[src/rtl/uart_prog_loader_pkg.sv]
// Shared constants and state encodings for the UART program loader.
package uart_prog_loader_pkg;

  localparam int       DATA_BITS      = 8;
  localparam logic     IDLE_LEVEL     = 1'b1;
  localparam int       BYTES_PER_WORD = 4;
  localparam int       COUNT_WIDTH    = 16;

  typedef enum logic [1:0] {
    RX_IDLE,
    RX_START,
    RX_DATA,
    RX_STOP
  } rx_state_t;

  typedef enum logic [1:0] {
    L_CNT_HI,
    L_CNT_LO,
    L_DATA,
    L_DONE
  } ld_state_t;

endpackage

[src/rtl/uart_rx_byte.sv]
// 8N1 byte receiver: rx synchroniser, baud counter and receive FSM.
module uart_rx_byte
  import uart_prog_loader_pkg::*;
#(
  parameter int CLKS_PER_BIT = 16
) (
  input  logic       clock,
  input  logic       reset,
  input  logic       rx,
  output logic       byte_valid,
  output logic [7:0] byte_data,
  output logic       frame_err_pulse
);

  localparam int                CNT_W = $clog2(CLKS_PER_BIT);
  localparam logic [CNT_W-1:0]  HALF  = CNT_W'(CLKS_PER_BIT / 2 - 1);
  localparam logic [CNT_W-1:0]  FULL  = CNT_W'(CLKS_PER_BIT - 1);

  logic             r_sync1;
  logic             r_sync2;
  rx_state_t        r_state;
  rx_state_t        w_next;
  logic [CNT_W-1:0] r_cnt;
  logic [2:0]       r_bit_idx;
  logic [7:0]       r_shift;
  logic             r_stop_err;
  logic             r_byte_valid;
  logic             r_frame_err_pulse;
  logic             w_rx;

  assign w_rx            = r_sync2;
  assign byte_valid      = r_byte_valid;
  assign byte_data       = r_shift;
  assign frame_err_pulse = r_frame_err_pulse;

  // Two-flop synchroniser; resets to the line idle level so reset never looks like a start bit.
  always_ff @(posedge clock or negedge reset) begin
    if (!reset) begin
      r_sync1 <= IDLE_LEVEL;
      r_sync2 <= IDLE_LEVEL;
    end else begin
      r_sync1 <= rx;
      r_sync2 <= r_sync1;
    end
  end

  // Receiver state register.
  always_ff @(posedge clock or negedge reset) begin
    if (!reset) r_state <= RX_IDLE;
    else        r_state <= w_next;
  end

  // Next-state logic: start-bit qualification at half a bit, then mid-bit sampling.
  always_comb begin
    w_next = r_state;
    case (r_state)
      RX_IDLE:  if (!w_rx) w_next = RX_START;
      RX_START: if (r_cnt == HALF) w_next = w_rx ? RX_IDLE : RX_DATA;
      RX_DATA:  if (r_cnt == FULL && r_bit_idx == 3'(DATA_BITS - 1)) w_next = RX_STOP;
      RX_STOP: begin
        if (r_stop_err) begin
          if (w_rx) w_next = RX_IDLE;
        end else if (r_cnt == FULL && w_rx) begin
          w_next = RX_IDLE;
        end
      end
      default:  w_next = RX_IDLE;
    endcase
  end

  // Baud counter, shift register and the one-cycle byte/frame-error strobes.
  always_ff @(posedge clock or negedge reset) begin
    if (!reset) begin
      r_cnt             <= '0;
      r_bit_idx         <= '0;
      r_shift           <= '0;
      r_stop_err        <= 1'b0;
      r_byte_valid      <= 1'b0;
      r_frame_err_pulse <= 1'b0;
    end else begin
      r_byte_valid      <= 1'b0;
      r_frame_err_pulse <= 1'b0;
      case (r_state)
        RX_IDLE: begin
          r_cnt     <= '0;
          r_bit_idx <= '0;
        end
        RX_START: begin
          if (r_cnt == HALF) r_cnt <= '0;
          else               r_cnt <= r_cnt + CNT_W'(1);
        end
        RX_DATA: begin
          if (r_cnt == FULL) begin
            r_cnt     <= '0;
            r_shift   <= {w_rx, r_shift[7:1]};
            r_bit_idx <= r_bit_idx + 3'd1;
          end else begin
            r_cnt <= r_cnt + CNT_W'(1);
          end
        end
        RX_STOP: begin
          if (r_stop_err) begin
            if (w_rx) r_stop_err <= 1'b0;
          end else if (r_cnt == FULL) begin
            r_cnt <= '0;
            if (w_rx) begin
              r_byte_valid <= 1'b1;
            end else begin
              r_frame_err_pulse <= 1'b1;
              r_stop_err        <= 1'b1;
            end
          end else begin
            r_cnt <= r_cnt + CNT_W'(1);
          end
        end
        default: r_cnt <= '0;
      endcase
    end
  end

endmodule

[src/rtl/uart_prog_loader.sv]
// Loads a program image from the UART into instruction memory, then releases the CPU.
module uart_prog_loader
  import uart_prog_loader_pkg::*;
#(
  parameter int CLKS_PER_BIT = 16,
  parameter int ADDR_WIDTH   = 10,
  parameter int DATA_WIDTH   = 32
) (
  input  logic                  clock,
  input  logic                  reset,
  input  logic                  rx,
  output logic                  im_we,
  output logic [ADDR_WIDTH-1:0] im_addr,
  output logic [DATA_WIDTH-1:0] im_wdata,
  output logic                  do_system,
  output logic                  busy,
  output logic                  frame_err
);

  logic                   w_byte_valid;
  logic [7:0]             w_byte_data;
  logic                   w_frame_err_pulse;
  ld_state_t              r_state;
  ld_state_t              w_next;
  logic [COUNT_WIDTH-1:0] r_count;
  logic [COUNT_WIDTH-1:0] r_index;
  logic [1:0]             r_byte_cnt;
  logic [DATA_WIDTH-9:0]  r_word;
  logic                   r_word_strobe;
  logic                   r_im_we;
  logic [ADDR_WIDTH-1:0]  r_im_addr;
  logic [DATA_WIDTH-1:0]  r_im_wdata;
  logic                   r_busy;
  logic                   r_frame_err;
  logic [31:0]            w_idx_ext;
  logic                   w_overflow;
  logic                   w_last_byte;
  logic                   w_last_word;

  uart_rx_byte #(
    .CLKS_PER_BIT(CLKS_PER_BIT)
  ) u_rx (
    .clock          (clock),
    .reset          (reset),
    .rx             (rx),
    .byte_valid     (w_byte_valid),
    .byte_data      (w_byte_data),
    .frame_err_pulse(w_frame_err_pulse)
  );

  // Words past the memory depth are consumed but never written, and the address never wraps.
  assign w_idx_ext   = 32'(r_index);
  assign w_overflow  = (w_idx_ext >> ADDR_WIDTH) != 32'd0;
  assign w_last_byte = (r_state == L_DATA) && w_byte_valid &&
                       (r_byte_cnt == 2'(BYTES_PER_WORD - 1));
  assign w_last_word = r_word_strobe && ((r_index + COUNT_WIDTH'(1)) == r_count);

  assign im_we     = r_im_we;
  assign im_addr   = r_im_addr;
  assign im_wdata  = r_im_wdata;
  assign do_system = (r_state == L_DONE);
  assign busy      = r_busy && (r_state != L_DONE);
  assign frame_err = r_frame_err;

  // Loader state register.
  always_ff @(posedge clock or negedge reset) begin
    if (!reset) r_state <= L_CNT_HI;
    else        r_state <= w_next;
  end

  // Next-state logic: big-endian word count header, then N words, then done forever.
  always_comb begin
    w_next = r_state;
    case (r_state)
      L_CNT_HI: if (w_byte_valid) w_next = L_CNT_LO;
      L_CNT_LO: if (w_byte_valid)
                  w_next = ({r_count[15:8], w_byte_data} == 16'd0) ? L_DONE : L_DATA;
      L_DATA:   if (w_last_word) w_next = L_DONE;
      L_DONE:   w_next = L_DONE;
      default:  w_next = L_CNT_HI;
    endcase
  end

  // Header capture, word assembly, write strobe and word index.
  always_ff @(posedge clock or negedge reset) begin
    if (!reset) begin
      r_count       <= '0;
      r_index       <= '0;
      r_byte_cnt    <= '0;
      r_word        <= '0;
      r_word_strobe <= 1'b0;
      r_im_we       <= 1'b0;
      r_im_addr     <= '0;
      r_im_wdata    <= '0;
      r_busy        <= 1'b0;
    end else begin
      r_word_strobe <= w_last_byte;
      r_im_we       <= w_last_byte && !w_overflow;
      if (w_byte_valid && r_state != L_DONE) r_busy <= 1'b1;
      case (r_state)
        L_CNT_HI: if (w_byte_valid) r_count[15:8] <= w_byte_data;
        L_CNT_LO: if (w_byte_valid) r_count[7:0]  <= w_byte_data;
        L_DATA: begin
          if (w_byte_valid) begin
            r_word     <= {r_word[DATA_WIDTH-17:0], w_byte_data};
            r_byte_cnt <= r_byte_cnt + 2'd1;
          end
          if (w_last_byte) begin
            r_im_wdata <= {r_word, w_byte_data};
            if (!w_overflow) r_im_addr <= w_idx_ext[ADDR_WIDTH-1:0];
          end
          if (r_word_strobe) r_index <= r_index + COUNT_WIDTH'(1);
        end
        default: ;
      endcase
    end
  end

  // Sticky frame-error flag.
  always_ff @(posedge clock or negedge reset) begin
    if (!reset)                 r_frame_err <= 1'b0;
    else if (w_frame_err_pulse) r_frame_err <= 1'b1;
  end

endmodule

[config.mk]
export PLATFORM = asap7
export DESIGN_NAME = uart_prog_loader
export DESIGN_NICKNAME = d
export VERILOG_FILES = /design/src/rtl/uart_prog_loader_pkg.sv /design/src/rtl/uart_rx_byte.sv /design/src/rtl/uart_prog_loader.sv
export SDC_FILE = /design/constraint.sdc
export NUM_CORES = 1
export LEC_CHECK = 0
export ABC_AREA = 1
export BUFFER_PORTS_ARGS = -buffer_cell BUFx4_ASAP7_75t_R
export CAP_MARGIN = 10
export CELL_PAD_IN_SITES_DETAIL_PLACEMENT = 1
export CELL_PAD_IN_SITES_GLOBAL_PLACEMENT = 1
export CORE_ASPECT_RATIO = 1.2
export CORE_MARGIN = 2
export CORE_UTILIZATION = 30
export CORNER = TC
export DETAILED_ROUTE_END_ITERATION = 6
export PLACE_DENSITY_LB_ADDON = 0.1
export SYNTH_ARGS = -nofsm -noshare
export SYNTH_HDL_FRONTEND = slang
export SYNTH_SLANG_ARGS = --single-unit
[constraint.sdc]
# times in ps, capacitances in fF
create_clock -name clock -period 670 [get_ports clock]
set_input_delay 0 -clock clock [delete_from_list [all_inputs] [get_ports clock]]
set_output_delay 0 -clock clock [all_outputs]
set_load 3 [all_outputs]
[asap7_excerpts/config.mk]
# Some lines of asap7/config.mk
# A value set with ?= is a default, which the design's own settings replace.
export DONT_USE_CELLS          = *x1p*_ASAP7* *xp*_ASAP7*
export DONT_USE_CELLS          += SDF* ICG*
export IO_PLACER_H             ?= M4
export IO_PLACER_V             ?= M5
export PLACE_DENSITY ?= 0.60
export MIN_ROUTING_LAYER       ?= M2
export MIN_CLK_ROUTING_LAYER   ?= M4
export MAX_ROUTING_LAYER       ?= M7
[asap7_excerpts/tech.lef]
# Some lines of asap7/lef/asap7_tech_1x_201209.lef
LAYER M1
  TYPE ROUTING ;
  DIRECTION VERTICAL ;
  PITCH 0.036 ;
  WIDTH 0.018 ;
END M1
LAYER M2
  TYPE ROUTING ;
  DIRECTION HORIZONTAL ;
  WIDTH 0.018 ;
  PITCH 0.045 0.036 ;
END M2
LAYER M3
  TYPE ROUTING ;
  DIRECTION VERTICAL ;
  PITCH 0.036 ;
  WIDTH 0.018 ;
END M3
LAYER M4
  TYPE ROUTING ;
  DIRECTION HORIZONTAL ;
  PITCH 0.048 ;
  WIDTH 0.024 ;
END M4
LAYER M5
  TYPE ROUTING ;
  DIRECTION VERTICAL ;
  PITCH 0.048 ;
  WIDTH 0.024 ;
END M5
LAYER M6
  TYPE ROUTING ;
  DIRECTION HORIZONTAL ;
  PITCH 0.064 ;
  WIDTH 0.032 ;
END M6
LAYER M7
  TYPE ROUTING ;
  DIRECTION VERTICAL ;
  PITCH 0.064 ;
  WIDTH 0.032 ;
  TYPE ROUTING ;
  DIRECTION VERTICAL ;
END M7
# Some lines of asap7/lef/asap7sc7p5t_28_R_1x_220121a.lef
SITE asap7sc7p5t
  CLASS CORE ;
  SIZE 0.054 BY 0.270 ;
END asap7sc7p5t
[asap7_excerpts/setRC.tcl]
# Some lines of asap7/setRC.tcl
# Resistance in kohm and capacitance in fF, per um of wire. Final timing uses extracted values instead.
set_layer_rc -layer M2 -resistance 4.62311E-02 -capacitance 1.84542E-01
set_layer_rc -layer M3 -resistance 3.63251E-02 -capacitance 1.53955E-01
set_layer_rc -layer M4 -resistance 2.03083E-02 -capacitance 1.89434E-01
set_layer_rc -layer M5 -resistance 1.93005E-02 -capacitance 1.71593E-01
set_layer_rc -layer M6 -resistance 1.18619E-02 -capacitance 1.76146E-01
set_layer_rc -layer M7 -resistance 1.25311E-02 -capacitance 1.47030E-01
set_wire_rc -signal -resistance 3.23151E-02 -capacitance 1.73323E-01
set_wire_rc -clock -resistance 5.13971E-02 -capacitance 1.44549E-01
[asap7_excerpts/cells.lib]
/* Parts of the Liberty data used for synthesis and timing (excerpt, values as in the source). It
   holds, for a selection of cell families, the type with the most instances after synthesis of the
   first run. Some cells of the worst setup path after synthesis of the first run are included. Some
   of that path's arcs have their delay table, with only the index points near the path's slews and
   loads. Where several tables fit an arc's edges, the slowest sets its delay; tables that set no
   delay on this path are left out. Units and nominal conditions, the same in each file, are given
   once. Other cells, attributes and tables are omitted. */
/* asap7/lib/NLDM/asap7sc7p5t_AO_RVT_TT_nldm_211120.lib.gz */
library (asap7sc7p5t_AO_RVT_TT_nldm_211120) {
  delay_model : table_lookup;
  capacitive_load_unit (1,ff);
  leakage_power_unit : "1pW";
  time_unit : "1ps";
  voltage_unit : "1V";
  nom_temperature : 25;
  nom_voltage : 0.7;
  operating_conditions (PVT_0P7V_25C) {
    process : 1;
    temperature : 25;
    voltage : 0.7;
  }
  lu_table_template (delay_template_7x7_x1) {
    variable_1 : input_net_transition;
    variable_2 : total_output_net_capacitance;
  }
  cell (AOI21x1_ASAP7_75t_R) {
    area : 0.11664;
    pin (Y) {
      direction : output;
      function : "(!A1 * !B) + (!A2 * !B)";
      timing () {
        related_pin : "A2";
        timing_sense : negative_unate;
        timing_type : combinational;
        cell_fall (delay_template_7x7_x1) {
          index_1 ("10, 20, 40");
          index_2 ("0.72, 1.44");
          values ( \
            "9.02455, 11.1392", \
            "10.9649, 13.3614", \
            "13.8808, 16.7794" \
          );
        }
      }
    }
    pin (A1) {
      direction : input;
      capacitance : 1.11252;
    }
    pin (A2) {
      direction : input;
      capacitance : 0.963289;
    }
    pin (B) {
      direction : input;
      capacitance : 1.13437;
    }
  }
}
/* asap7/lib/NLDM/asap7sc7p5t_INVBUF_RVT_TT_nldm_220122.lib.gz */
library (asap7sc7p5t_INVBUF_RVT_TT_nldm_211120) {
  cell (INVx1_ASAP7_75t_R) {
    area : 0.04374;
    leakage_power () {
      value : 51.1588;
    }
    pin (Y) {
      direction : output;
      function : "!A";
    }
    pin (A) {
      direction : input;
      capacitance : 0.619928;
    }
  }
}
/* asap7/lib/NLDM/asap7sc7p5t_OA_RVT_TT_nldm_211120.lib.gz */
library (asap7sc7p5t_OA_RVT_TT_nldm_211120) {
  lu_table_template (delay_template_7x7_x1) {
    variable_1 : input_net_transition;
    variable_2 : total_output_net_capacitance;
  }
  cell (OAI21x1_ASAP7_75t_R) {
    area : 0.11664;
    pin (Y) {
      direction : output;
      function : "(!A1 * !A2) + (!B)";
      timing () {
        related_pin : "A2";
        timing_sense : negative_unate;
        timing_type : combinational;
        cell_rise (delay_template_7x7_x1) {
          index_1 ("10, 20");
          index_2 ("0.72, 1.44, 2.88");
          values ( \
            "11.6909, 14.5349, 20.1832", \
            "14.1583, 17.2087, 22.8561" \
          );
        }
      }
    }
    pin (A1) {
      direction : input;
      capacitance : 1.1124;
    }
    pin (A2) {
      direction : input;
      capacitance : 0.952497;
    }
    pin (B) {
      direction : input;
      capacitance : 1.25069;
    }
  }
}
/* asap7/lib/NLDM/asap7sc7p5t_SEQ_RVT_TT_nldm_220123.lib */
library (asap7sc7p5t_SEQ_RVT_TT_nldm_220123) {
  lu_table_template (delay_template_7x7) {
    variable_1 : input_net_transition;
    variable_2 : total_output_net_capacitance;
  }
  cell (DFFASRHQNx1_ASAP7_75t_R) {
    area : 0.37908;
    leakage_power () {
      value : 288.555;
    }
    pin (QN) {
      direction : output;
      function : "IQN";
      timing () {
        related_pin : "CLK";
        timing_sense : non_unate;
        timing_type : rising_edge;
        cell_rise (delay_template_7x7) {
          index_1 ("5, 10, 20");
          index_2 ("1.44, 2.88, 5.76");
          values ( \
            "56.4726, 65.0016, 79.1087", \
            "58.1956, 66.7304, 80.8384", \
            "61.5683, 70.0939, 84.197" \
          );
        }
      }
    }
    pin (CLK) {
      direction : input;
      capacitance : 0.462899;
    }
    pin (D) {
      direction : input;
      capacitance : 0.561679;
    }
    pin (RESETN) {
      direction : input;
      capacitance : 0.73979;
    }
    pin (SETN) {
      direction : input;
      capacitance : 1.07945;
    }
    ff (IQN,IQNN) {
      clear : "!SETN";
      clocked_on : "CLK";
      next_state : "!D";
      preset : "!RESETN";
    }
  }
}
/* asap7/lib/NLDM/asap7sc7p5t_SIMPLE_RVT_TT_nldm_211120.lib.gz */
library (asap7sc7p5t_SIMPLE_RVT_TT_nldm_211120) {
  lu_table_template (delay_template_7x7_x1) {
    variable_1 : input_net_transition;
    variable_2 : total_output_net_capacitance;
  }
  cell (NAND2x1_ASAP7_75t_R) {
    area : 0.08748;
    pin (Y) {
      direction : output;
      function : "(!A) + (!B)";
      timing () {
        related_pin : "B";
        timing_sense : negative_unate;
        timing_type : combinational;
        cell_rise (delay_template_7x7_x1) {
          index_1 ("10, 20, 40, 80");
          index_2 ("1.44, 2.88");
          values ( \
            "13.1686, 19.0423", \
            "16.7799, 22.6515", \
            "22.5123, 29.8862", \
            "30.6965, 40.686" \
          );
        }
      }
    }
    pin (A) {
      direction : input;
      capacitance : 0.990183;
    }
    pin (B) {
      direction : input;
      capacitance : 0.990331;
    }
  }
  cell (NOR2x1_ASAP7_75t_R) {
    area : 0.08748;
    leakage_power () {
      value : 82.0628;
    }
    pin (Y) {
      direction : output;
      function : "(!A * !B)";
      timing () {
        related_pin : "A";
        timing_sense : negative_unate;
        timing_type : combinational;
        cell_fall (delay_template_7x7_x1) {
          index_1 ("40, 80");
          index_2 ("1.44, 2.88");
          values ( \
            "21.9899, 28.065", \
            "29.4085, 37.7984" \
          );
        }
      }
    }
    pin (A) {
      direction : input;
      capacitance : 1.00136;
    }
    pin (B) {
      direction : input;
      capacitance : 1.01718;
    }
  }
  cell (XOR2x1_ASAP7_75t_R) {
    area : 0.17496;
    pin (Y) {
      direction : output;
      function : "(A * !B) + (!A * B)";
      timing () {
        related_pin : "A";
        timing_sense : positive_unate;
        timing_type : combinational;
        when : "!B";
        cell_rise (delay_template_7x7_x1) {
          index_1 ("20, 40");
          index_2 ("0.72, 1.44, 2.88");
          values ( \
            "22.1141, 25.1742, 31.0449", \
            "26.7859, 29.843, 35.7041" \
          );
        }
      }
    }
    pin (A) {
      direction : input;
      capacitance : 1.519;
    }
    pin (B) {
      direction : input;
      capacitance : 1.52258;
    }
  }
}
Yosys cells after proc, flatten, opt, wreduce, memory -nomap -nowiden --
Index checks and enable logic that the tools add are counted.
Word-level totals: register bits after elaboration 128, memories 0, RAM bits 0, bits of input ports 3, logic and storage cells 100, output and inout port bits 46, latch bits 0, ROM bits 0
Operators by class: reductions and logical operators 24, shifts and indexed selects 0, $lt $le $gt $ge 0, bitwise operators 1, equality and inequality tests 22, $mul 0, divide/modulo/power cells 0, mux-type cells 28, add/sub/neg operators 4
Operator list (count):
- $reduce_bool 32->1 | 1
- $mux 2 | 10
- $add 16x1->16 const B | 1
- $eq 16x16->1 | 1
- $logic_not 16->1 | 1
- $pmux 2 s4 | 2
- $pmux 4 s4 | 1
- $reduce_and 2->1 | 7
- $mux 4 | 3
- $eq 2x2->1 const B | 5
- $mux 1 | 10
- $ne 2x1->1 const B | 5
- $logic_and 1x1->1 | 8
- $ne 2x2->1 const B | 4
- $pmux 3 s2 | 1
- $reduce_and 3->1 | 2
- $reduce_and 5->1 | 1
- $add 4x1->4 const B | 1
- $eq 2x1->1 const B | 2
- $eq 4x3->1 const B | 1
- $eq 4x4->1 const B | 1
- $logic_not 2->1 | 2
- $add 3x1->3 const B | 1
- $eq 3x3->1 const B | 1
- 7 further kinds | 7

Depth between registers and ports, before layout --
Gate-level depths: netlist of the first run.
depth after elaboration 5, gate-level depth with buffers 13, depth with buffers taken out 12

Hierarchy --
Synthesis of the first run repeated with hierarchy kept, for this count alone.
Unflattened totals: cells, all modules 688, area, all modules 97.380 sq um
By module, submodules not included:
- uart_prog_loader | area an instance 79.446 sq um, seq. area each 40.182 sq um, times used 1, cells each 562
- uart_rx_byte | area an instance 17.933 sq um, seq. area each 8.340 sq um, times used 1, cells each 126

Least setup slack after synthesis of the first run --
OpenSTA, ideal clock, no wires.
path type reg-to-reg, start point register r_index[0], end point register r_state[0], library setup time 23.5 ps, path slack 351.8 ps, arrival 294.8 ps, clock period less this slack 318.2 ps, data required time 646.5 ps, cell stages (with the launch flop) 12, buffers on the path 0, path through DFFASRHQNx1 > NOR2x2 > NAND2x2 > NOR2x1 > NAND2x1 > OAI21x1 > NAND2x2 > XOR2x1 > NAND2x1 > NOR2x1 > AOI21x1 > OAI21x1
Between the ends: longest elaborated chain between the ends 5
RTL lines:
- start: declaration | RTL line uart_prog_loader.sv:26 | logic [COUNT_WIDTH-1:0] r_index;
- start signal: assignment | RTL line uart_prog_loader.sv:112 | if (r_word_strobe) r_index <= r_index + COUNT_WIDTH'(1);
- $add 16x1->16 | RTL line uart_prog_loader.sv:56 | assign w_last_word = r_word_strobe && ((r_index + COUNT_WIDTH'(1)) == r_count);
- $eq 16x16->1 | RTL line uart_prog_loader.sv:56
- $logic_and 1x1->1 | RTL line uart_prog_loader.sv:56
- $ne 2x2->1 (no line)
- $reduce_and 3->1 (no line)
- end signal: assignment | RTL line uart_prog_loader.sv:68 | else r_state <= w_next;
- end: declaration | RTL line uart_prog_loader.sv:23 | ld_state_t r_state;
Every way passes these cells. A chain may end at the register's enable or synchronous reset.

Worst setup path in the final report of the first run --
start point register r_state[1], end point register r_im_wdata[25] (netlist: im_wdata[25])
Between the ends: longest elaborated chain between the ends 4
RTL lines:
- $eq 2x2->1 (*) | RTL line uart_prog_loader.sv:54, uart_prog_loader.sv:100
- $logic_and 1x1->1 (2 in series) | RTL line uart_prog_loader.sv:54 | assign w_last_byte = (r_state == L_DATA) && w_byte_valid &&
- $reduce_and 2->1 (no line) (*)
- end signal: assignment | RTL line uart_prog_loader.sv:109 | r_im_wdata <= {r_word, w_byte_data};
- end: declaration | RTL line uart_prog_loader.sv:32 | logic [DATA_WIDTH-1:0] r_im_wdata;
Every way passes the cells marked *; elsewhere a longest branch is shown, timed or not.

Cells and area after synthesis of the first run, for the excerpt's cell types --
Instances and area:
- DFFASRHQNx1 | count 128, area 48.522 sq um
- INVx1 | count 119, area 5.205 sq um
- NOR2x1 | count 114, area 9.973 sq um
- NAND2x1 | count 42, area 3.674 sq um
- AOI21x1 | count 15, area 1.750 sq um
- OAI21x1 | count 15, area 1.750 sq um
- XOR2x1 | count 3, area 0.525 sq um
- other types (23) | count 220, area 21.724 sq um
- all cells | count 656, area 93.122 sq um

Cell delays on the worst setup path before layout of the first run --
OpenSTA, ideal clock, no wires.
Launch: path type reg-to-reg, launch clock arrival 0.0 ps
Arc by arc:
- DFFASRHQNx1 | arc CLK to QN, edge in and out rise to rise, slew at the input 0.0 ps, fanout 5, load capacitance 5.53 fF, cell delay 76.3 ps, arrival at the output 76.3 ps
- NOR2x2 | arc A to Y, edge in and out rise to fall, slew at the input 61.4 ps, fanout 5, load capacitance 5.76 fF, cell delay 33.2 ps, arrival at the output 109.4 ps
- NAND2x2 | arc B to Y, edge in and out fall to rise, slew at the input 35.8 ps, fanout 5, load capacitance 7.41 fF, cell delay 31.9 ps, arrival at the output 141.4 ps
- NOR2x1 | arc A to Y, edge in and out rise to fall, slew at the input 43.4 ps, fanout 3, load capacitance 2.57 fF, cell delay 27.6 ps, arrival at the output 168.9 ps
- NAND2x1 | arc B to Y, edge in and out fall to rise, slew at the input 29.6 ps, fanout 2, load capacitance 1.97 fF, cell delay 22.0 ps, arrival at the output 190.9 ps
- OAI21x1 | arc A2 to Y, edge in and out rise to fall, slew at the input 26.2 ps, fanout 1, load capacitance 2.04 fF, cell delay 16.5 ps, arrival at the output 207.4 ps
- NAND2x2 | arc B to Y, edge in and out fall to rise, slew at the input 23.7 ps, fanout 2, load capacitance 2.54 fF, cell delay 17.1 ps, arrival at the output 224.5 ps
- XOR2x1 | arc A to Y, edge in and out rise to rise, slew at the input 20.4 ps, fanout 1, load capacitance 0.99 fF, cell delay 23.4 ps, arrival at the output 247.8 ps
- NAND2x1 | arc A to Y, edge in and out rise to fall, slew at the input 17.7 ps, fanout 1, load capacitance 1.00 fF, cell delay 11.2 ps, arrival at the output 259.0 ps
- NOR2x1 | arc A to Y, edge in and out fall to rise, slew at the input 11.7 ps, fanout 1, load capacitance 0.96 fF, cell delay 12.4 ps, arrival at the output 271.4 ps
- AOI21x1 | arc A2 to Y, edge in and out rise to fall, slew at the input 13.9 ps, fanout 1, load capacitance 0.95 fF, cell delay 10.5 ps, arrival at the output 281.9 ps
- OAI21x1 | arc A2 to Y, edge in and out fall to rise, slew at the input 17.3 ps, fanout 1, load capacitance 0.56 fF, cell delay 12.8 ps, arrival at the output 294.8 ps
End of the path: arrival 294.8 ps, data required time 646.5 ps, path slack 351.8 ps

==> results of run 1 <==
## timing repair
| item | 4_1_cts | 5_1_grt |
|---|---|---|
| endpoints found under the setup margin | 0 | 0 |
| hold endpoints to repair | 80 | 0 |
| setup buffers | 0 | 0 |
| hold buffers | 11 | 0 |
## per-stage QoR
step	instance area [sq um]	hold WS, ps	instances
after floorplan	98.7	-26.7	783
final	112	4.96	990
after global routing	112	6.93	990
after CTS	112	3.02	990
after global placement	106	12.7	949
after detailed placement	106	12.8	949
## logic make-up (layout without fill, tap and decap cells)
kind of cell	Yosys count	in the layout	share of synthesized area, %
DFF	128	128	52.1
and+or+nand+nor	212	212	21.6
other	1	128	0.0470
xor gates and xnor gates	15	15	2.63
AOI/OAI and AO/OA	154	154	15.8
buffers and inverters	146	213	7.83
## sequential cells by signal (all words and copies together) (netlist names), 2 cells and up
name / cells
im_wdata: 32
r_word: 24
r_count: 16
r_index: 16
im_addr: 10
u_rx.byte_data: 8
u_rx.r_cnt: 4
u_rx.r_bit_idx: 3
r_byte_cnt: 2
r_state: 2
u_rx.r_state: 2
## cell usage in the layout (no fill, tap or decap), drive strengths merged
| cell type | n |
|---|---|
| AO32 | 3 |
| NOR3 | 3 |
| DFFASRHQN | 128 |
| AO21 | 104 |
| NAND2 | 46 |
| XNOR2 | 1 |
| AO22 | 1 |
| OA21 | 16 |
| NOR2 | 119 |
| XOR2 | 14 |
| AND4 | 5 |
| NAND3 | 7 |
| AOI21 | 15 |
| OR3 | 3 |
| AND5 | 3 |
| OAI21 | 15 |
| AND2 | 10 |
| TIEHI | 128 |
| OR4 | 1 |
| AND3 | 15 |
| BUF | 85 |
| INV | 128 |
## power by group through the flow
stage / registers, W / clock network [W] / logic (W)
6_report: 0.000138 / 0.000235 / 0.0000481
5_1_grt: 0.000139 / 0.000247 / 0.0000520
4_1_cts: 0.000138 / 0.000241 / 0.0000485
3_5_place_dp: 0.000141 / 0 / 0.0000472
3_3_place_gp: 0.000141 / 0 / 0.0000461
2_1_floorplan: 0.000139 / 0 / 0.0000413
## worst paths after layout
check                                startpoint       endpoint  slack [ps]  cells after the start
setup / recovery                     r_state[1]   im_wdata[25]         286                      8
hold / removal                            reset   u_rx.r_sync1           5                      6
setup reg to reg                     r_state[1]   im_wdata[25]         286                      8
hold reg to reg            u_rx.frame_err_pulse      frame_err          44                      1
max in group asynchronous                 reset  r_word_strobe         595                      6
min in group clock                           rx   u_rx.r_sync1          10                      6
## metal layers
metal	global-route usage [%]	part of all wire [%]	routed length, microns	up-vias
M7	0	0	0	-
M6	0	0	0	0
M5	1.25	2.2	40	0
M4	1.87	5.5	101	41
M3	10.2	50	925	160
M2	10.8	42	785	3367
M1	-	-	-	2271
## worst max-delay path, delay by kind of cell, from the launching register on
kind / cells / cell delay (ps)
simple gates: 5 / 126
compound gates: 1 / 28
flops: 1 / 76
buf+inv: 2 / 64
## final cells by class
class / instances / area share [%]
Sequential cell: 128 / 43.3
Multi-Input combinational cell: 381 / 33.3
Timing Repair Buffer: 62 / 5.42
Tie cell: 128 / 5.00
Inverter: 121 / 4.78
Clock buffer: 23 / 4.02
Tap cell: 140 / 3.65
Clock inverter: 7 / 0.521
==> flow_summary.toml, run 1 <==
[synthesis]
syn_area_sq_um = 93.1
synthDistinctLibCells = 30
netlist.area_leader.share_pct = 52.1
synthesized_flop_and_latch_total = 128
asyncSetResetFlopFracSynth_pct = 100
yosys.cell_count.top_type = "DFFASRHQNx1"
ys_top_cells_by_area = "DFFASRHQNx1 (52%), NOR2x1 (11%), AO21x1 (9.8%), INVx1 (5.6%), NAND2x1 (3.9%)"
postSynth.topFlopCell = "DFFASRHQNx1"
ys_warn_count = 1
synth_cells = 656
mapped_avg_cell_area_sq_um = 0.142
yosysSeqAreaShare_pct = 52.1
synth_cell_count_leaders = "DFFASRHQNx1 (128), INVx1 (119), NOR2x1 (114)"
synth.largest_area_cell = "DFFASRHQNx1"

[drt]
drt_iter0_drc = 180
number_of_nets_still_failing_antenna_checks_after_routing = 0
drt_wl_total_microns = 1850
detailroute.via_count = 5839
drt_pass1_iterations = 4
viasPerCell = 5.90
route.detailed.wl_per_inst_microns = 1.87
post-route-drc-count = 0

[die]
design.core.area_sq_um = 302
initial_utilization_pct = 30.8
fp-row-count = 70
floorplan.die.width_microns = 20.1
chip_height_microns = 23.3
die_area_sq_um = 468
pin_count = 49

[finish]
diodes = 0
drive_gt1_share_pct = 16.7
finish.net_count = 842
final.fill_count = 1794
flow.area_growth_from_synthesis_pct = 20.2
ff_latch_area_sq_um = 48.5
layout.core_utilization_pct = 37.1
multi_input_comb_area_sq_um = 37.3

[global_routing]
first_global_vias = 5857
grt_util_all_layers_pct = 4.97
global_route_wire_length_before_repair_microns = 3010
grt_start_max_net_pins = 78
grt-ovfl-total = 0

[clock_tree]
clk_latency_ps = 83
h-tree-depth = 4
clock_tree.root_cell = "BUFx4"
clock_sinks = 128
clock_tree_from_tritoncts = "built"
cts_bufs_inserted = 17
clock_pin_transition_on_the_worst_setup_and_hold_timing_paths_ps = 15
clock_tree.buffer_depth = 2

[power]
power.internal_w = 0.000294
power.clock.fraction_pct = 55.8
p_total_w = 0.000422
power_frac_seq_pct = 32.8
irDropWorstVdd_v = 0.00143
leakagePower_nw = 86.7
sw_frac_of_total_pct = 30.2
switching_power_w = 0.000127
share_comb_of_total_power_pct = 11.4
pwr_density_cell_nw_per_um2 = 3770

[setup_path]
worstSetupPathType = "flop to flop"
crit_path_start_kind = "flop"
critical_path_s_largest_stage_delay_ps = 77
cp_cell_sequence = "INVx4, NAND2x1, NOR2x1, NAND2x1, NOR2x1, BUFx3, NAND2x1, OA21x2"
critPathArrivalTime_ps = 447
worst_path_most_repeated_cell = "NAND2x1"
critical_path.slowest_cell = "DFFASRHQNx1"
cp_max_fo = 65
worst_ep_required_time_ps = 733
setup.worst_path.end_class = "flop"

[hold_path]
hold_path_class = "primary input to async pin"

[timing]
rsz0062_at_grt = "false"
tns_ps = 0
final_hold_viol_count = 0
worst_slew_margin_rel_pct = 13.1
drv_slew = 0
max_freq_ghz = 2.60
tightestPinTransition_ps = 278
final.setup.worst_slack_ps = 286
finalSetupViolCount = 0
final.period_utilization_pct = 57.4
final.setup_skew_ps = 4.75
fin_crit_ps = 384

[flow_run]
drv_cap = 0

[placed_design]
io_buffer_count = 48
gpl_wtd_cong = 0.535
half_perimeter_wire_length_of_the_detailed_placement_result_microns = 1300
placement.setup.worst_slack_ps = 305

[status]
run_status = "finished, final reports clean"
No activity file was read; power rests on OpenSTA's default activity.
==> run 2, diff against run 1 <==
--- a/config.mk
+++ b/config.mk
@@ -5,7 +5,7 @@
 export SDC_FILE = /design/constraint.sdc
 export NUM_CORES = 1
 export LEC_CHECK = 0
-export ABC_AREA = 1
+export ABC_AREA = 0
 export BUFFER_PORTS_ARGS = -buffer_cell BUFx4_ASAP7_75t_R
 export CAP_MARGIN = 10
 export CELL_PAD_IN_SITES_DETAIL_PLACEMENT = 1
==> constraint.sdc (replaced) <==
# times in ps, capacitances in fF
create_clock -name clock -period 340 [get_ports clock]
set_input_delay 0 -clock clock [delete_from_list [all_inputs] [get_ports clock]]
set_output_delay 0 -clock clock [all_outputs]
set_load 3 [all_outputs]
==> run 2 against run 1 <==
The flow now finishes with violations (setup timing). Sequential power grew 140%. Worst setup slack got worse by 300 ps. Combinational power increased to 3.8 times the previous value. Register-to-register slack got worse by 300 ps. Count of clock-buffer cells in the layout up 4. Flip-flop and latch count did not move. Sequential share of layout area decreased by 0.21 points. Core utilization up 0.56 points. Critical path type unchanged. Highest routed layer unchanged.
==> flow_summary.toml, run 2 <==
[die]
fp-row-count = 70
die_area_sq_um = 459
initial_utilization_pct = 30.4
pin_count = 49
design.core.area_sq_um = 299
chip_height_microns = 23.1
floorplan.die.width_microns = 19.9

[synthesis]
ys_warn_count = 1
yosysSeqAreaShare_pct = 53.3
synth_cell_count_leaders = "DFFASRHQNx1 (128), INVx1 (74), OA21x2 (58)"
asyncSetResetFlopFracSynth_pct = 100
mapped_avg_cell_area_sq_um = 0.156
postSynth.topFlopCell = "DFFASRHQNx1"
synthDistinctLibCells = 33
syn_area_sq_um = 91.0
synth.largest_area_cell = "DFFASRHQNx1"
netlist.area_leader.share_pct = 53.3
yosys.cell_count.top_type = "DFFASRHQNx1"
synth_cells = 582
ys_top_cells_by_area = "DFFASRHQNx1 (53%), OA21x2 (6.5%), AOI21x1 (5.8%), NAND2x1 (5.2%), AND2x2 (4.8%)"
synthesized_flop_and_latch_total = 128

[clock_tree]
cts_bufs_inserted = 17
clock_tree.root_cell = "BUFx4"
h-tree-depth = 4
clk_latency_ps = 84
clock_sinks = 128
clock_pin_transition_on_the_worst_setup_and_hold_timing_paths_ps = 14
clock_tree.buffer_depth = 2
clock_tree_from_tritoncts = "built"

[finish]
diodes = 0
finish.net_count = 795
finished_layout_cells = 942
mostFrequentLayoutCells = "DFFASRHQNx1 (128), TIEHIx1 (128), INVx1 (74)"
drive_gt1_share_pct = 34.5
layout.core_utilization_pct = 37.6
final.fill_count = 1718
flow.area_growth_from_synthesis_pct = 23.6
largest_register_ffs = 32

[timing]
fin_crit_ps = 352
final.setup_skew_ps = 5.14
final.setup.worst_slack_ps = -11.7
drv_slew = 0
final_hold_viol_count = 0
max_freq_ghz = 2.84
tightestPinTransition_ps = 161
finalSetupViolCount = 1
rsz0062_at_grt = "true"
final.period_utilization_pct = 103
worst_slew_margin_rel_pct = 49.8

[global_routing]
grt_util_all_layers_pct = 5.18
global_route_wire_length_before_repair_microns = 3020
grt_start_max_net_pins = 64
grt-ovfl-total = 0
first_global_vias = 5565

[drt]
route.m4.wl_microns = 91
wl_m2_microns = 763
drt_wl_total_microns = 1910
viasPerCell = 6.08
route.detailed.wl_per_inst_microns = 2.03
post-route-drc-count = 0
m3_length_microns = 1020
detailroute.via_count = 5725
number_of_nets_still_failing_antenna_checks_after_routing = 0
drt_pass1_iterations = 3
drt_iter0_drc = 150

[setup_path]
crit_path_start_kind = "flop"
worstSetupPathType = "flop to flop"
cp_max_fo = 4
setup.worst_path.end_class = "flop"
critPathArrivalTime_ps = 415
critical_path.slowest_cell = "OR5x1"
critical_path_s_largest_stage_delay_ps = 63
category_of_cells_accounting_for_the_largest_share_of_critical_path_delay = "simple AND/OR/NAND/NOR gates"
worst_ep_required_time_ps = 403
cp_cell_sequence = "OR5x1, OR4x2, OR2x6, OR3x1, XNOR2x2, AND5x1, AO21x2"
critical_path_buf_inv_count = 0

[power]
share_comb_of_total_power_pct = 18.5
power.internal_w = 0.000672
power_frac_seq_pct = 33.4
power.clock.fraction_pct = 48.1
pwr_density_cell_nw_per_um2 = 8710
sw_frac_of_total_pct = 31.4
switching_power_w = 0.000308
p_total_w = 0.000980
irDropWorstVdd_v = 0.00294
leakagePower_nw = 99.7

[flow_run]
drv_cap = 0

[hold_path]
hold_path_class = "primary input to async pin"

[placed_design]
gpl_wtd_cong = 0.537
placed_cells_incl_taps = 898
placement.setup.worst_slack_ps = -4.83
io_buffer_count = 48
half_perimeter_wire_length_of_the_detailed_placement_result_microns = 1380

[status]
failing_checks = "setup timing"
run_status = "complete, but fails checks"
run 2: layout make-up:
type / instances / area (sq um) / share of cell area [%]
well taps: 140 / 4.08 / 3.63
clock inverters: 2 / 0.190 / 0.168
multi-input cells: 347 / 36.7 / 32.6
tie cells: 128 / 5.60 / 4.98
inverters: 74 / 3.24 / 2.88
clock buffers: 27 / 4.93 / 4.38
repair buffers: 96 / 9.29 / 8.25
flip-flops and latches: 128 / 48.5 / 43.1
run 2: worst min-delay path: stages:
cell and delay, ps:
BUFx2 13, BUFx2 16, BUFx2 16, BUFx4 21
BUFx2 22, BUFx6f 33
run 2: stage by stage:
stage	hold WS (ps)	area, sq um	setup TNS [ps]
finish	6.35	113	-11.7
global route	1.38	113	-18.4
CTS	4.98	113	-11.0
detailed placement	12.8	106	-4.83
global placement	12.7	106	-0.238
floorplan	-26.7	96.6	-47.4
run 2: power by group through the flow:
stage               Combinational (W)  Sequential [W]  Clock (W)
floorplan                    0.000141        0.000329          0
global placement             0.000178        0.000334          0
detailed placement           0.000179        0.000335          0
CTS                          0.000182        0.000329   0.000480
global route                 0.000193        0.000330   0.000496
finish                       0.000181        0.000328   0.000471
run 2: per-layer routing:
metal / vias to the layer above / share of wire [%] / GRT usage [%]
M6: 0 / 0 / 0
M4: 41 / 4.8 / 1.48
M5: 0 / 1.6 / 1.17
M3: 151 / 54 / 11.1
M2: 3366 / 40 / 11.3
M7: - / 0 / 0
M1: 2167 / - / -
run 2: path summary, 6_finish.rpt:
path | startpoint | endpoint | slack (ps) | cells after the start
setup / recovery | r_index[4] | r_state[0] | -12 | 7
hold / removal | reset | r_word[16] | 6 | 6
setup reg to reg | r_index[4] | r_state[0] | -12 | 7
hold reg to reg | u_rx.r_sync1 | u_rx.r_sync2 | 47 | 1
max in group asynchronous | reset | u_rx.r_sync1 | 229 | 6
min in group clock | rx | u_rx.r_sync1 | 10 | 6
run 2: logic make-up after synthesis:
| logic type | count (synthesis) | synth area share, % |
|---|---|---|
| AO/OA/AOI/OAI | 139 | 16.7 |
| XOR/XNOR | 35 | 6.20 |
| buffers and inverters | 106 | 6.37 |
| flip-flops | 128 | 53.3 |
| other | 1 | 0.0480 |
| AND/OR/NAND/NOR | 173 | 17.4 |
run 2: repair_timing:
item                                    4_1_cts  5_1_grt
pin swaps                                     2        0
hold buffers                                 10        0
endpoints found under the hold margin        64        0
endpoints found under the setup margin        1        1
setup buffers                                 5        0
==> run 3, diff against run 2 <==
--- a/config.mk
+++ b/config.mk
@@ -12,7 +12,7 @@
 export CELL_PAD_IN_SITES_GLOBAL_PLACEMENT = 1
 export CORE_ASPECT_RATIO = 1.2
 export CORE_MARGIN = 2
-export CORE_UTILIZATION = 30
+export CORE_UTILIZATION = 45
 export CORNER = TC
 export DETAILED_ROUTE_END_ITERATION = 6
 export PLACE_DENSITY_LB_ADDON = 0.1
==> run 3 against run 2 <==
The flow still finishes with violations (setup timing). Maximum frequency is 0.32% higher. Clock skew is 1.7 ps higher. Combinational power is 2% lower. Critical path depth stayed put. Power is 1.9% higher. Non-clock buffer count is 6 lower. Largest cell class unchanged. Highest routed layer unchanged.
==> flow_summary.toml, run 3 (synthesis gave the netlist of run 2 again) <==
[clock_tree]
clk_latency_ps = 85
cts_bufs_inserted = 17
clock_tree.root_cell = "BUFx4"
clock_sinks = 128
clock_tree.buffer_depth = 2
clock_pin_transition_on_the_worst_setup_and_hold_timing_paths_ps = 15
h-tree-depth = 4
clock_tree_from_tritoncts = "built"

[finish]
mostFrequentLayoutCells = "DFFASRHQNx1 (128), TIEHIx1 (128), INVx1 (74)"
largest_register_ffs = 32
flow.area_growth_from_synthesis_pct = 22.6
diodes = 0
final.fill_count = 1350
drive_gt1_share_pct = 34.3
finished_layout_cells = 913
finish.net_count = 789

[setup_path]
cp_cell_sequence = "OR5x1, OR4x2, OR2x6, OR3x1, XNOR2x2, AND5x1, AO21x2"
worst_ep_required_time_ps = 403
cp_max_fo = 4
setup.worst_path.end_class = "flop"
worstSetupPathType = "flop to flop"
critical_path.slowest_cell = "OR5x1"
crit_path_start_kind = "flop"
critPathArrivalTime_ps = 413
critical_path_s_largest_stage_delay_ps = 62
critical_path_buf_inv_count = 0
category_of_cells_accounting_for_the_largest_share_of_critical_path_delay = "simple AND/OR/NAND/NOR gates"

[timing]
max_freq_ghz = 2.85
rsz0062_at_grt = "true"
drv_slew = 0
worst_slack_on_hold_paths_ps = 11.8
final_hold_viol_count = 0
final.setup.worst_slack_ps = -10.6
finalSetupViolCount = 1
tightestPinTransition_ps = 132
worst_slew_margin_rel_pct = 58.9
final.setup_skew_ps = 6.86
final.period_utilization_pct = 103
fin_crit_ps = 351

[flow_run]
drv_cap = 0

[drt]
detailroute.via_count = 5689
number_of_nets_still_failing_antenna_checks_after_routing = 0
drt_iter0_drc = 129
drt_pass1_iterations = 4
m3_length_microns = 995
route.detailed.wl_per_inst_microns = 1.96
viasPerCell = 6.23
wl_m2_microns = 664
post-route-drc-count = 0
route.m4.wl_microns = 96
drt_wl_total_microns = 1790

[die]
initial_utilization_pct = 45.8
chip_height_microns = 19.6
design.core.area_sq_um = 199
die_area_sq_um = 333
pin_count = 49
floorplan.die.width_microns = 17.0
fp-row-count = 57

[power]
p_total_w = 0.000999
leakagePower_nw = 99.0
pwr_density_cell_nw_per_um2 = 8950
irDropWorstVdd_v = 0.00348

[status]
run_status = "complete, but fails checks"
failing_checks = "setup timing"

[global_routing]
grt-ovfl-total = 0
grt_start_max_net_pins = 61
first_global_vias = 5666
global_route_wire_length_before_repair_microns = 2930
grt_util_all_layers_pct = 6.76

[placed_design]
gpl_wtd_cong = 0.535
io_buffer_count = 48
half_perimeter_wire_length_of_the_detailed_placement_result_microns = 1290
placed_cells_incl_taps = 870
placement.setup.worst_slack_ps = -3.85

[hold_path]
hold_path_class = "primary input to async pin"
==> run 3: changes by cell type in the layout (fill, tap and decap cells not counted), sizes merged <==
cell	delta
INV	+6
BUF	-9
==> run 3: worst reg2reg max path, delay by kind of cell (launching register included) <==
family                    cells  stage delay (ps)
AOI/OAI and AO/OA             1               21
xor gates and xnor gates      1               31
DFF                           1               61
and+or+nand+nor               5              216
==> run 3: repair_timing <==
| action | 4_1_cts | 5_1_grt |
|---|---|---|
| endpoints found under the hold margin | 61 | 0 |
| pin swaps | 3 | 0 |
| setup buffers | 1 | 0 |
| setup endpoints to repair | 1 | 1 |
| hold buffers | 10 | 0 |
==> run 3: layout make-up <==
class / instances / area [sq um] / area share, %
Sequential cell: 128 / 48.5 / 43.5
Multi-Input combinational cell: 347 / 36.7 / 32.8
Timing Repair Buffer: 90 / 8.76 / 7.85
Tie cell: 128 / 5.60 / 5.02
Clock buffer: 24 / 4.77 / 4.27
Tap cell: 114 / 3.32 / 2.98
Inverter: 74 / 3.24 / 2.90
Clock inverter: 8 / 0.758 / 0.679
==> run 3: final timing paths <==
check,depth (start not counted),endpoint,slack (ps),start
max reg2reg,7,r_state[0],-11,r_index[1]
max in group asynchronous,6,u_rx.r_sync2,235,reset
min in group clock,6,u_rx.r_sync1,12,rx
max,7,r_state[0],-11,r_index[1]
min,6,r_byte_cnt[0],12,reset
min reg2reg,1,u_rx.r_sync2,48,u_rx.r_sync1
==> run 3: stage by stage <==
step | cell area [sq um] | setup TNS, ps | utilization [%]
after floorplan | 96.6 | -47.4 | -
after global placement | 105 | 0 | 53.0
after detailed placement | 105 | -3.85 | 53.0
after CTS | 112 | -8.94 | 56.2
after global routing | 112 | -16.2 | 56.2
final | 112 | -10.6 | 56.2
==> run 3: per-layer routing <==
metal | global-route usage (%) | vias up | share of wire [%]
M1 | - | 2157 | -
M2 | 14.1 | 3316 | 37
M3 | 15.2 | 170 | 56
M4 | 1.87 | 46 | 5.4
M5 | 1.49 | 0 | 1.8
M6 | 0 | 0 | 0
M7 | 0 | - | 0
==> run 3: power breakdown <==
group | leakage, nW | total (W) | internal (W) | switching, W
combinational | 72.7 | 0.000177 | 0.0000806 | 0.0000965
sequential | 18.2 | 0.000329 | 0.000296 | 0.0000329
clock | 8.03 | 0.000493 | 0.000301 | 0.000192
